<file path="src/rtl/nn_seq_pkg.sv">
// Shared definitions for the NN unit-select sequencers: direction encoding,
// run FSM states and the one-place ring rotate helper.
package nn_seq_pkg;

    localparam logic DIR_RIGHT  = 1'b0;
    localparam logic DIR_LEFT   = 1'b1;

    // Widest ring any sequencer may instantiate; callers zero-extend into this.
    localparam int   RING_MAX_W = 64;

    typedef logic [RING_MAX_W-1:0] ring_word_t;

    typedef enum logic [0:0] {
        IDLE = 1'b0,
        RUN  = 1'b1
    } seq_state_e;

    // Rotate the low 'width' bits of pattern by one place; bits above width come back zero.
    function automatic ring_word_t rotate(input ring_word_t pattern, input int width, input logic dir);
        ring_word_t mask;
        ring_word_t result;
        if (width >= RING_MAX_W) begin
            mask = '1;
        end else begin
            mask = (ring_word_t'(1'b1) << width) - ring_word_t'(1'b1);
        end
        if (dir == DIR_LEFT) begin
            result = ((pattern << 1) | (pattern >> (width - 1))) & mask;
        end else begin
            result = ((pattern >> 1) | (pattern << (width - 1))) & mask;
        end
        return result;
    endfunction

endpackage

</file>
<file path="src/rtl/ring_sequencer_if.sv">
// Control/status bundle between the NN controller (master) and a ring
// sequencer (slave).
interface ring_sequencer_if #(
    parameter int N      = 8,
    parameter int PASS_W = 8
);
    localparam int POS_W = (N > 1) ? $clog2(N) : 1;

    logic              start;
    logic [PASS_W-1:0] num_passes;
    logic              dir;
    logic              hold;
    logic              load_en;
    logic [N-1:0]      load_value;

    logic [N-1:0]      parallel_out;
    logic [POS_W-1:0]  position;
    logic              wrap;
    logic              busy;
    logic              done;

    modport master (
        output start, num_passes, dir, hold, load_en, load_value,
        input  parallel_out, position, wrap, busy, done
    );

    modport slave (
        input  start, num_passes, dir, hold, load_en, load_value,
        output parallel_out, position, wrap, busy, done
    );

endinterface

</file>
<file path="src/rtl/ring_sequencer.sv">
// Rotating N-bit unit-select ring: rotates a loaded pattern for a programmed
// number of full passes, with per-pass wrap and end-of-run done pulses.
module ring_sequencer
    import nn_seq_pkg::*;
#(
    parameter int           N             = 8,
    parameter logic [N-1:0] INITIAL_VALUE = N'(1'b1),
    parameter int           PASS_W        = 8
) (
    input  logic            clk,
    input  logic            reset,
    ring_sequencer_if.slave bus
);

    localparam int               POS_W    = (N > 1) ? $clog2(N) : 1;
    localparam logic [POS_W-1:0] POS_LAST = POS_W'(N - 1);

    seq_state_e        state_r,    state_s;
    logic [N-1:0]      ring_r,     ring_s;
    logic [POS_W-1:0]  pos_r,      pos_s;
    logic [PASS_W-1:0] pass_cnt_r, pass_cnt_s;
    logic [PASS_W-1:0] passes_r,   passes_s;
    logic              dir_r,      dir_s;
    logic              busy_r,     busy_s;
    logic              wrap_r,     wrap_s;
    logic              done_r,     done_s;

    logic              pos_last_s;
    logic              pass_last_s;

    // End-of-pass and end-of-run detection on the current counters
    always_comb begin
        pos_last_s  = (pos_r == POS_LAST);
        pass_last_s = (pass_cnt_r == (passes_r - PASS_W'(1'b1)));
    end

    // Next-state and next-output logic for the IDLE/RUN controller
    always_comb begin
        state_s    = state_r;
        ring_s     = ring_r;
        pos_s      = pos_r;
        pass_cnt_s = pass_cnt_r;
        passes_s   = passes_r;
        dir_s      = dir_r;
        busy_s     = busy_r;
        wrap_s     = 1'b0;
        done_s     = 1'b0;

        case (state_r)
            IDLE: begin
                // A same-edge load lands first, so an accepted run rotates the loaded value.
                if (bus.load_en) begin
                    ring_s = bus.load_value;
                    pos_s  = '0;
                end else begin
                    ring_s = ring_r;
                end

                if (bus.start) begin
                    if (bus.num_passes != '0) begin
                        passes_s   = bus.num_passes;
                        dir_s      = bus.dir;
                        pos_s      = '0;
                        pass_cnt_s = '0;
                        busy_s     = 1'b1;
                        state_s    = RUN;
                    end else begin
                        done_s     = 1'b1;
                    end
                end else begin
                    state_s = IDLE;
                end
            end

            RUN: begin
                if (bus.hold) begin
                    ring_s = ring_r;
                end else begin
                    ring_s = N'(rotate(ring_word_t'(ring_r), N, dir_r));
                    if (pos_last_s) begin
                        pos_s  = '0;
                        wrap_s = 1'b1;
                        if (pass_last_s) begin
                            pass_cnt_s = '0;
                            done_s     = 1'b1;
                            busy_s     = 1'b0;
                            state_s    = IDLE;
                        end else begin
                            pass_cnt_s = pass_cnt_r + PASS_W'(1'b1);
                            state_s    = RUN;
                        end
                    end else begin
                        pos_s = pos_r + POS_W'(1'b1);
                    end
                end
            end

            default: begin
                state_s = IDLE;
                busy_s  = 1'b0;
            end
        endcase
    end

    // State and datapath registers; synchronous reset overrides everything
    always_ff @(posedge clk) begin
        if (reset) begin
            state_r    <= IDLE;
            ring_r     <= INITIAL_VALUE;
            pos_r      <= '0;
            pass_cnt_r <= '0;
            passes_r   <= '0;
            dir_r      <= DIR_RIGHT;
            busy_r     <= 1'b0;
            wrap_r     <= 1'b0;
            done_r     <= 1'b0;
        end else begin
            state_r    <= state_s;
            ring_r     <= ring_s;
            pos_r      <= pos_s;
            pass_cnt_r <= pass_cnt_s;
            passes_r   <= passes_s;
            dir_r      <= dir_s;
            busy_r     <= busy_s;
            wrap_r     <= wrap_s;
            done_r     <= done_s;
        end
    end

    assign bus.parallel_out = ring_r;
    assign bus.position     = pos_r;
    assign bus.wrap         = wrap_r;
    assign bus.busy         = busy_r;
    assign bus.done         = done_r;

endmodule

</file>
<file path="src/flat_wrapper.sv">
// flat-port wrapper written by rule: the top's interface ports become plain ports
module ring_sequencer_flat import nn_seq_pkg::*;
#(
    parameter int           N             = 8,
    parameter logic [N-1:0] INITIAL_VALUE = N'(1'b1),
    parameter int           PASS_W        = 8
)
  (clk, reset, bus_start, bus_num_passes, bus_dir, bus_hold, bus_load_en, bus_load_value, bus_parallel_out, bus_position, bus_wrap, bus_busy, bus_done);
  ring_sequencer_if #(.N(N), .PASS_W(PASS_W)) bus_i ();
  input  logic clk;
  input  logic reset;
  input wire logic [$bits(bus_i.start)-1:0] bus_start;
  input wire logic [$bits(bus_i.num_passes)-1:0] bus_num_passes;
  input wire logic [$bits(bus_i.dir)-1:0] bus_dir;
  input wire logic [$bits(bus_i.hold)-1:0] bus_hold;
  input wire logic [$bits(bus_i.load_en)-1:0] bus_load_en;
  input wire logic [$bits(bus_i.load_value)-1:0] bus_load_value;
  output wire logic [$bits(bus_i.parallel_out)-1:0] bus_parallel_out;
  output wire logic [$bits(bus_i.position)-1:0] bus_position;
  output wire logic [$bits(bus_i.wrap)-1:0] bus_wrap;
  output wire logic [$bits(bus_i.busy)-1:0] bus_busy;
  output wire logic [$bits(bus_i.done)-1:0] bus_done;
  assign bus_i.start = bus_start;
  assign bus_i.num_passes = bus_num_passes;
  assign bus_i.dir = bus_dir;
  assign bus_i.hold = bus_hold;
  assign bus_i.load_en = bus_load_en;
  assign bus_i.load_value = bus_load_value;
  assign bus_parallel_out = bus_i.parallel_out;
  assign bus_position = bus_i.position;
  assign bus_wrap = bus_i.wrap;
  assign bus_busy = bus_i.busy;
  assign bus_done = bus_i.done;
  ring_sequencer #(.N(N), .INITIAL_VALUE(INITIAL_VALUE), .PASS_W(PASS_W)) u_core (.clk(clk), .reset(reset), .bus(bus_i));
endmodule
</file>
<file path="config.mk">
export PLATFORM = ihp-sg13g2
export DESIGN_NAME = ring_sequencer_flat
export DESIGN_NICKNAME = d
export VERILOG_FILES = /design/src/rtl/nn_seq_pkg.sv /design/src/rtl/ring_sequencer_if.sv /design/src/rtl/ring_sequencer.sv /design/src/flat_wrapper.sv
export SDC_FILE = /design/constraint.sdc
export NUM_CORES = 1
export LEC_CHECK = 0
export ABC_AREA = 0
export BUFFER_PORTS_ARGS = -buffer_cell sg13g2_buf_4
export CAP_MARGIN = 20
export CELL_PAD_IN_SITES_DETAIL_PLACEMENT = 0
export CELL_PAD_IN_SITES_GLOBAL_PLACEMENT = 1
export CORE_MARGIN = 30
export CORE_UTILIZATION = 35
export CTS_CLUSTER_SIZE = 6
export DETAILED_ROUTE_END_ITERATION = 8
export HOLD_SLACK_MARGIN = 0.02
export PLACE_DENSITY = 0.65
export REMOVE_ABC_BUFFERS = 1
export SYNTH_ARGS = -nofsm -noshare
export SYNTH_HDL_FRONTEND = slang
export SYNTH_SLANG_ARGS = --single-unit
</file>
<file path="constraint.sdc">
create_clock -name clk -period 3.85 [get_ports clk]
set_input_delay 0.385 -clock clk [delete_from_list [all_inputs] [get_ports clk]]
set_output_delay 0.385 -clock clk [all_outputs]
set_load 0.05 [all_outputs]
</file>
==> qor.txt, run 1 <==
Share of the synthesized area in the top cell type: 0.4596
Overall die width: 158.7 microns
Share of the clock period used by the worst path after layout: 0.4084
Leftover overflow at the end of global routing: 0
Compound-gate portion of the synthesized area: 0.1505
Number of vias after detailed routing: 1677
Crit path arrival time: 1660 ps
Initial antenna violation count: 0
Resized cells post-CTS: 0
Area enclosed by the die boundary: 0.02519 sq mm
Post-DR vias/cell: 5.445
Clock period minus worst slack: 1572 ps
Wirelength, routed: 7006 microns
Commonest cells after routing, fill and taps aside: sg13g2_buf_4 (44), sg13g2_nand2_1 (40), sg13g2_a21oi_1 (38)
Multi-input logic area: 0.001720 sq mm
Layout cell share with drive strength beyond 1: 0.1623
Startpoint of the most critical hold path: u_core.passes_r[7]
HPWL after DPL: 5706 microns
Worst min path class: flop to flop
WHS Path Cells: 2
Tap cell count: 0
Post-Synthesis Cells: 230
Core Footprint: 0.009671 sq mm
Pre-antenna DRT Iters: 4
Worst-path fanout max: 8
Global routing usage summed across all routing layers: 0.03975
Post-synthesis xor/xnor area fraction: 0.03404
Seq cells post-synth: 32
Drt drc: 0
Latest clock arrival within the worst-skew pair: 220 ps
Critical path buffers and inverters: 0
Register cell area after layout: 0.001568 sq mm
CTS tree: built
FF-to-FF End: u_core.pass_cnt_r[7]
Mean instance size in the synthesized netlist: 14.83 sq um
Max cap viols: 0
Routed wire per std cell: 22.75 microns
Placer congestion estimate: 0.5178
Max-fanout violation count: 0
Leading cell type in the layout, fill and taps excluded: sg13g2_buf_4
Result of the run: finished, final reports clean
Ys Warns: 1
Endpoints failing hold: 0
Number of top-level design ports: 36
Sink of the worst hold path: u_core.passes_r[7]
Critical path's largest stage delay: 400 ps
Maximum clock rate: 0.6360 GHz
Unrepaired setup endpoints after global routing: no
Slowest cell on the critical path: sg13g2_nand4_1
Final TNS setup: 0 ps
Number of distinct library cells after synthesis: 31
Clock Tree Buf Depth: 2
Startpoint of the most critical setup path: u_core.state_r
Max-slew violation total from the final report: 0
Max Clock Skew: 3.410 ps
DIE HEIGHT: 158.7 microns
Sinks on the clock net: 32
Rel. slew slack: 0.8351
Layout Area Growth over Synthesis: 25.85%
Setup-violating endpoint count in the final report: 0
Number of buffers created by CTS: 9
Number of routed nets with antenna violations: 0
Setup CP Type: flop to flop
Starting density of the core: 0.3527
Root buffer selected by CTS: sg13g2_buf_4
Worst hold-check slack: 309.8 ps
Register area share after synthesis: 0.4596
# fillers: 620
Maximum ir drop on the vdd rail: 1.883 mV
Post-layout power: 735.6 uW
Leakage power: 351.0 nW
Yosys top cell by area: sg13g2_dfrbpq_1
Type of element launching the critical path: flop
Core Rows: 26
Most frequent cell on the critical path: sg13g2_nand4_1
Hold Buf Count CTS: 0
Crit Reg-Reg Startpoint: u_core.state_r
Buffer count from post-CTS setup fixing: 0
Endpoint class of the critical path: flop
Count of antenna diodes in the layout: 0
Simple-Gate Fraction of Synth Area: 0.2862
H-tree depth: 3
Measured slew at the worst slew-check pin: 413.6 ps
Reg-to-reg setup timing slack: 2280 ps
Dominant combinational cell family by area after synthesis: simple AND/OR/NAND/NOR gates
Count of nets after finishing: 332
Violation count after the first detailed-routing iteration: 46
Total standard cell area after synthesis: 0.003411 sq mm
Maximum number of pins on one net before global-route repair: 9
First-pass GRT wire length: 11500 microns
Areal power density over the cells: 171.4 mW/mm^2
Critical path data required time: 3940 ps
Clock transition at the registers of the reported paths: 40 ps
Cell-by-cell listing of the critical path: nor2b_1 > nand4_1 > a21oi_1 > and3_1 > nand4_1 > o21ai_1
Cell class contributing the biggest share of worst-path delay: simple AND/OR/NAND/NOR gates
Cell depth of the worst flop-to-flop path: 6
Mux contribution to synthesized area: 0.03351
Number of buffer cells added on primary ports: 35
Top post-synthesis cells by area: sg13g2_dfrbpq_1 (46%), sg13g2_a21oi_1 (10%), sg13g2_nand2_1 (8.5%)
Vias in the first global route: 1839
## registers in the layout, indices dropped and copies added (netlist names)
signal and cells:
u_core.state_r 1, u_core.dir_r 1, u_core.bus.parallel_out 8, u_core.pass_cnt_r 8, u_core.passes_r 8, u_core.bus.busy 1, u_core.bus.wrap 1, u_core.bus.done 1
u_core.bus.position 3
## metal layers
layer   global-route usage  wire [microns]  vias up
Metal4                   0              44        0
Metal2             0.09656            3688      725
Metal3             0.06576            3274       13
Metal1                   -               -      939
Metal5                   0               0        -
## through the flow
stage	cells	util	setup slack (ps)	cell area [sq um]
after floorplan	250	-	2322	3553
after global placement	299	0.4304	2189	4162
after detailed placement	299	0.4304	2164	4162
after CTS	308	0.4439	2274	4293
after global routing	308	0.4439	2141	4293
final	308	0.4439	2278	4293
## where the power goes
part	internal (mW)	switching [mW]	total, mW
sequential	0.465	0.0106	0.476
combinational	0.0434	0.0532	0.0966
clock	0.0853	0.0774	0.163
total	0.594	0.141	0.736
## tightest hold or removal path: cells and delay by family, from the launching register on
| family | cells | cell delay (ps) |
|---|---|---|
| DFF | 1 | 190 |
| AOI/OAI and AO/OA | 1 | 50 |
| and+or+nand+nor | 1 | 40 |
## how the worst max path moves through the flow
stage,end,cells after the start
2_1_floorplan,u_core.pass_cnt_r[7],6
3_3_place_gp,u_core.pass_cnt_r[7],7
3_5_place_dp,u_core.pass_cnt_r[7],7
4_1_cts,u_core.pass_cnt_r[7],6
5_1_grt,u_core.pass_cnt_r[7],6
6_report,u_core.pass_cnt_r[7],6
## cell families (layout without fill, tap and decap cells)
kind of cell | Yosys count | in the layout
XOR/XNOR | 8 | 8
multiplexers | 6 | 6
AO/OA/AOI/OAI | 54 | 54
buffers and inverters | 17 | 64
AND/OR/NAND/NOR | 112 | 112
other | 1 | 32
flip-flops | 32 | 32
## area by class of cell
class | count | area share
Tie cell | 32 | 0.05410
Inverter | 6 | 0.007608
Multi-Input combinational cell | 180 | 0.4007
Clock buffer | 9 | 0.03043
Sequential cell | 32 | 0.3652
Timing Repair Buffer | 49 | 0.1420
## Yosys cell counts
cell and instances:
sg13g2_nand2_1 40, sg13g2_a21oi_1 38, sg13g2_dfrbpq_1 32, sg13g2_nor2b_1 17, sg13g2_nor2_1 16, sg13g2_buf_1 9, sg13g2_o21ai_1 9, sg13g2_inv_1 6
sg13g2_nand4_1 6, sg13g2_nor3_1 6, sg13g2_nand2b_1 5, sg13g2_nand3_1 5, sg13g2_xor2_1 5, sg13g2_and2_1 4, sg13g2_a22oi_1 3, sg13g2_mux2_1 3
sg13g2_mux2_2 3, sg13g2_or2_1 3, sg13g2_xnor2_1 3, sg13g2_a21o_1 2, sg13g2_and4_1 2, sg13g2_buf_2 2, sg13g2_nand3b_1 2, sg13g2_nor4_1 2
sg13g2_a21oi_2 1, sg13g2_a221oi_1 1, sg13g2_and3_1 1, sg13g2_nor3_2 1, sg13g2_nor4_2 1, sg13g2_or4_1 1, sg13g2_tiehi 1
Note: power is estimated with default switching activity, not from simulation.
==> run 2, diff against run 1 <==
==> constraint.sdc (replaced) <==
create_clock -name clk -period 1.6 [get_ports clk]
set_input_delay 0.16 -clock clk [delete_from_list [all_inputs] [get_ports clk]]
set_output_delay 0.16 -clock clk [all_outputs]
set_load 0.05 [all_outputs]
==> qor.txt, run 2 (same netlist as run 1, synthesis figures left out) <==
Clock transition at the registers of the reported paths: 40 ps (about the same)
Worst min path class: input pin to flop (was flop to flop)
Areal power density over the cells: 411.6 mW/mm^2 (was 171.4 mW/mm^2)
Clock period minus worst slack: 1408 ps (was 1572 ps)
Starting density of the core: 0.3527 (unchanged)
Detail Route Metal4 WL: 35 microns (was 44 microns)
Maximum ir drop on the vdd rail: 2.888 mV (was 1.883 mV)
Worst-path fanout max: 6 (was 8)
Max-slew violation total from the final report: 0 (unchanged)
Critical path data required time: 1700 ps (was 3940 ps)
Commonest cells after routing, fill and taps aside: sg13g2_buf_4 (44), sg13g2_nand2_1 (40), sg13g2_a21oi_1 (38) (unchanged)
Leading cell type in the layout, fill and taps excluded: sg13g2_buf_4 (unchanged)
Wirelength, routed: 7025 microns (was 7006 microns)
Worst hold-check slack: 96.14 ps (was 309.8 ps)
Placer congestion estimate: 0.5228 (was 0.5178)
Clock Tree Buf Depth: 2 (unchanged)
Final TNS setup: 0 ps (unchanged)
First-pass GRT wire length: 11100 microns (was 11500 microns)
Leakage power: 351.3 nW (was 351.0 nW)
Area enclosed by the die boundary: 0.02519 sq mm (unchanged)
Core Rows: 26 (unchanged)
Max-fanout violation count: 0 (unchanged)
Endpoints failing hold: 0 (unchanged)
Endpoint class of the critical path: flop (unchanged)
Share of the clock period used by the worst path after layout: 0.8799 (was 0.4084)
Number of vias after detailed routing: 1673 (was 1677)
Cell class contributing the biggest share of worst-path delay: simple AND/OR/NAND/NOR gates (unchanged)
Hold Buf Count CTS: 0 (unchanged)
Sinks on the clock net: 32 (unchanged)
Result of the run: finished, final reports clean (unchanged)
Number of top-level design ports: 36 (unchanged)
Count of antenna diodes in the layout: 0 (unchanged)
Max Clock Skew: 4.857 ps (was 3.410 ps)
Routed wire per std cell: 22.66 microns (was 22.75 microns)
Drt drc: 0 (unchanged)
Layout cell share with drive strength beyond 1: 0.1645 (was 0.1623)
Root buffer selected by CTS: sg13g2_buf_4 (unchanged)
Maximum number of pins on one net before global-route repair: 9 (unchanged)
Post-DR vias/cell: 5.397 (was 5.445)
Count of nets after finishing: 334 (was 332)
Slowest cell on the critical path: sg13g2_nand4_1 (unchanged)
Layout Cells excl Fill: 310 (was 308)
Wire length on Metal2: 3632 microns (was 3688 microns)
Setup CP Type: flop to flop (unchanged)
Layout Area Growth over Synthesis: 26.33% (was 25.85%)
Violation count after the first detailed-routing iteration: 54 (was 46)
Maximum clock rate: 0.7103 GHz (was 0.6360 GHz)
Number of routed nets with antenna violations: 0 (unchanged)
Core Footprint: 0.009671 sq mm (unchanged)
Critical path buffers and inverters: 0 (unchanged)
DIE HEIGHT: 158.7 microns (unchanged)
Max cap viols: 0 (unchanged)
Resized cells post-CTS: 0 (unchanged)
Buffer count from post-CTS setup fixing: 0 (unchanged)
Type of element launching the critical path: flop (unchanged)
H-tree depth: 3 (unchanged)
Unrepaired setup endpoints after global routing: no (unchanged)
Tap cell count: 0 (unchanged)
Pre-antenna DRT Iters: 4 (unchanged)
Rel. slew slack: 0.8816 (was 0.8351)
Initial antenna violation count: 0 (unchanged)
Number of buffer cells added on primary ports: 35 (unchanged)
CTS tree: built (unchanged)
Critical path's largest stage delay: 300 ps (was 400 ps)
HPWL after DPL: 5693 microns (was 5706 microns)
Overall die width: 158.7 microns (unchanged)
Most frequent cell on the critical path: sg13g2_nand4_1 (unchanged)
Number of buffers created by CTS: 9 (unchanged)
Latest clock arrival within the worst-skew pair: 230 ps (was 220 ps)
Global routing usage summed across all routing layers: 0.03871 (was 0.03975)
Vias in the first global route: 1789 (was 1839)
Measured slew at the worst slew-check pin: 296.8 ps (was 413.6 ps)
Crit path arrival time: 1510 ps (was 1660 ps)
Cell-by-cell listing of the critical path: nor2b_1 > nand4_1 > a21oi_1 > and3_1 > nand4_1 > o21ai_1 (unchanged)
Amount of wire on Metal3 after detailed routing: 3356 microns (was 3274 microns)
Number of placed instances, taps included: 301 (was 299)
Setup-violating endpoint count in the final report: 0 (unchanged)
Leftover overflow at the end of global routing: 0 (unchanged)
# fillers: 614 (was 620)
## run 2: final cells by class
class	count	area, sq um	area share
flip-flops and latches	32	1568	0.3638
multi-input cells	180	1720	0.3992
repair buffers	51	626.0	0.1453
tie cells	32	232.2	0.05389
clock buffers	9	130.6	0.03032
inverters	6	32.66	0.007579
## run 2: path summary, 6_finish.rpt
path	from	to	slack, ps	depth (start not counted)
hold reg to reg	u_core.passes_r[7]	u_core.passes_r[7]	310	2
setup reg to reg	u_core.state_r	u_core.pass_cnt_r[7]	190	6
hold / removal	reset	u_core.pass_cnt_r[0]	100	2
setup / recovery	u_core.state_r	u_core.pass_cnt_r[7]	190	6
## run 2: per-layer routing
metal	vias up	track usage	part of all wire
Metal5	-	0	0
Metal4	0	0	0.0050
Metal3	6	0.06630	0.48
Metal2	728	0.09112	0.52
Metal1	939	-	-
## run 2: stage by stage
| stage | setup slack [ps] | util | cell area [sq um] | power [mW] |
|---|---|---|---|---|
| floorplan | 72.15 | - | 3553 | 1.291 |
| global placement | 262.9 | 0.4321 | 4179 | 1.392 |
| detailed placement | 176.2 | 0.4321 | 4179 | 1.391 |
| CTS | 168.2 | 0.4456 | 4309 | 1.792 |
| global route | 0.1483 | 0.4456 | 4309 | 1.847 |
| finish | 192.2 | 0.4456 | 4309 | 1.774 |
## run 2: power by group
| group | switching (mW) | total (mW) | internal (mW) |
|---|---|---|---|
| sequential | 0.0254 | 1.15 | 1.12 |
| combinational | 0.128 | 0.232 | 0.105 |
| clock | 0.191 | 0.396 | 0.205 |
==> run 3, diff against run 2 <==
--- a/config.mk
+++ b/config.mk
@@ -11,11 +11,11 @@
 export CELL_PAD_IN_SITES_DETAIL_PLACEMENT = 0
 export CELL_PAD_IN_SITES_GLOBAL_PLACEMENT = 1
 export CORE_MARGIN = 30
-export CORE_UTILIZATION = 35
+export CORE_UTILIZATION = 44
 export CTS_CLUSTER_SIZE = 6
 export DETAILED_ROUTE_END_ITERATION = 8
 export HOLD_SLACK_MARGIN = 0.02
-export PLACE_DENSITY = 0.65
+export PLACE_DENSITY = 0.79
 export REMOVE_ABC_BUFFERS = 1
 export SYNTH_ARGS = -nofsm -noshare
 export SYNTH_HDL_FRONTEND = slang
==> qor.txt, run 3 (same netlist as run 1, synthesis figures left out) <==
Placer congestion estimate: 0.5147 (was 0.5228)
Max-fanout violation count: 0 (unchanged)
Switching Share: 0.1884 (was 0.1937)
Clock Tree Buf Depth: 2 (unchanged)
Buffer count from post-CTS setup fixing: 0 (unchanged)
Violation count after the first detailed-routing iteration: 105 (was 54)
Pre-antenna DRT Iters: 4 (unchanged)
Number of vias after detailed routing: 1688 (was 1673)
Setup-violating endpoint count in the final report: 0 (unchanged)
Leakage power: 220.7 nW (was 351.3 nW)
Count of antenna diodes in the layout: 0 (unchanged)
H-tree depth: 3 (unchanged)
Endpoints failing hold: 0 (unchanged)
CTS tree: built (unchanged)
Worst-path fanout max: 7 (was 6)
Number of buffers created by CTS: 9 (unchanged)
Overall die width: 148.0 microns (was 158.7 microns)
Max cap viols: 0 (unchanged)
Number of top-level design ports: 36 (unchanged)
Resized cells post-CTS: 0 (unchanged)
Wirelength, routed: 6708 microns (was 7025 microns)
Share of the clock period used by the worst path after layout: 0.9100 (was 0.8799)
Vias in the first global route: 1727 (was 1789)
Leftover overflow at the end of global routing: 0 (unchanged)
Global routing usage summed across all routing layers: 0.04400 (was 0.03871)
Latest clock arrival within the worst-skew pair: 220 ps (was 230 ps)
Unrepaired setup endpoints after global routing: no (unchanged)
Count of nets after finishing: 334 (unchanged)
Starting density of the core: 0.4491 (was 0.3527)
Commonest cells after routing, fill and taps aside: sg13g2_buf_4 (44), sg13g2_nand2_1 (40), sg13g2_a21oi_1 (38) (unchanged)
Area enclosed by the die boundary: 0.02192 sq mm (was 0.02519 sq mm)
Initial antenna violation count: 0 (unchanged)
Critical path data required time: 1700 ps (about the same)
Multi-input logic area: 0.001720 sq mm (unchanged)
Max-slew violation total from the final report: 0 (unchanged)
Clock transition at the registers of the reported paths: 40 ps (about the same)
Drt drc: 0 (unchanged)
Measured slew at the worst slew-check pin: 316.7 ps (was 296.8 ps)
Net switching power: 331.9 uW (was 343.6 uW)
Post-layout power: 1.762 mW (was 1.774 mW)
Share of power burned in combinational logic: 0.133 (was 0.131)
Crit path arrival time: 1550 ps (was 1510 ps)
Number of buffer cells added on primary ports: 35 (unchanged)
Internal power: 1.430 mW (about the same)
# fillers: 458 (was 614)
Post-DR vias/cell: 5.445 (was 5.397)
Maximum ir drop on the vdd rail: 2.199 mV (was 2.888 mV)
Core Rows: 23 (was 26)
Layout Cells excl Fill: 310 (unchanged)
Type of element launching the critical path: flop (unchanged)
Final TNS setup: 0 ps (unchanged)
Worst min path class: input pin to flop (unchanged)
Max Clock Skew: 4.806 ps (was 4.857 ps)
Tap cell count: 0 (unchanged)
HPWL after DPL: 5441 microns (was 5693 microns)
Worst hold-check slack: 107.1 ps (was 96.14 ps)
Core Footprint: 0.007595 sq mm (was 0.009671 sq mm)
Maximum number of pins on one net before global-route repair: 9 (unchanged)
Routed wire per std cell: 21.64 microns (was 22.66 microns)
Leading cell type in the layout, fill and taps excluded: sg13g2_buf_4 (unchanged)
Endpoint class of the critical path: flop (unchanged)
Rel. slew slack: 0.8737 (was 0.8816)
DIE HEIGHT: 148.0 microns (was 158.7 microns)
Sinks on the clock net: 32 (unchanged)
Hold Buf Count CTS: 0 (unchanged)
Root buffer selected by CTS: sg13g2_buf_4 (unchanged)
Utilization of the core after routing: 0.5671 (was 0.4456)
Relative contribution of the clock network to total power: 0.218 (was 0.223)
Register cell area after layout: 0.001568 sq mm (unchanged)
Number of routed nets with antenna violations: 0 (unchanged)
Maximum clock rate: 0.6868 GHz (was 0.7103 GHz)
Setup CP Type: flop to flop (unchanged)
Clock period minus worst slack: 1456 ps (was 1408 ps)
Result of the run: finished, final reports clean (unchanged)
Share of total power in sequential cells: 0.649 (was 0.646)
Number of placed instances, taps included: 301 (unchanged)
Areal power density over the cells: 409.0 mW/mm^2 (was 411.6 mW/mm^2)
First-pass GRT wire length: 10560 microns (was 11100 microns)
Layout cell share with drive strength beyond 1: 0.1613 (was 0.1645)
Layout Area Growth over Synthesis: 26.28% (was 26.33%)
-- run 3: critical path, cell delays in order (launching register included) --
cell,delay (ps)
sg13g2_dfrbpq_1,230
sg13g2_or4_1,260
sg13g2_mux2_2,150
sg13g2_a21o_1,100
sg13g2_nand4_1,260
sg13g2_a21oi_2,240
sg13g2_o21ai_1,100
-- run 3: final timing paths --
kind                                    startpoint  slack (ps)              endpoint  cells past startpoint
worst min register to register  u_core.passes_r[7]         310    u_core.passes_r[7]                      2
worst max register to register  u_core.passes_r[2]         140  u_core.pass_cnt_r[7]                      6
worst min-delay path                         reset         110  u_core.pass_cnt_r[6]                      2
worst max-delay path            u_core.passes_r[2]         140  u_core.pass_cnt_r[7]                      6
-- run 3: power groups by stage --
| stage | clock network, mW | logic [mW] | registers [mW] |
|---|---|---|---|
| final | 0.385 | 0.234 | 1.14 |
| after detailed placement | 0 | 0.233 | 1.16 |
| after floorplan | 0 | 0.105 | 1.19 |
| after global placement | 0 | 0.233 | 1.15 |
| after CTS | 0.396 | 0.234 | 1.14 |
| after global routing | 0.429 | 0.256 | 1.15 |
-- run 3: final cells by class --
cell class                 instances  area share
clock buffer                       9     0.03033
inverter                           6    0.007582
multi-input combinational        180      0.3993
sequential                        32      0.3639
tie                               32     0.05392
timing repair buffer              51      0.1449
-- run 3: metal layers --
layer,global-route usage,vias to the layer above,routed length [microns]
Metal2,0.1075,733,3529
Metal4,0,0,49
Metal5,0,-,0
Metal1,-,941,-
Metal3,0.07206,14,3129
-- run 3: per-stage QoR --
stage | setup WS [ps] | cell area, sq um
after floorplan | 72.15 | 3553
after detailed placement | 150.2 | 4177
after CTS | 133.8 | 4307
final | 144.0 | 4307
after global routing | 44.84 | 4307
after global placement | 179.5 | 4177
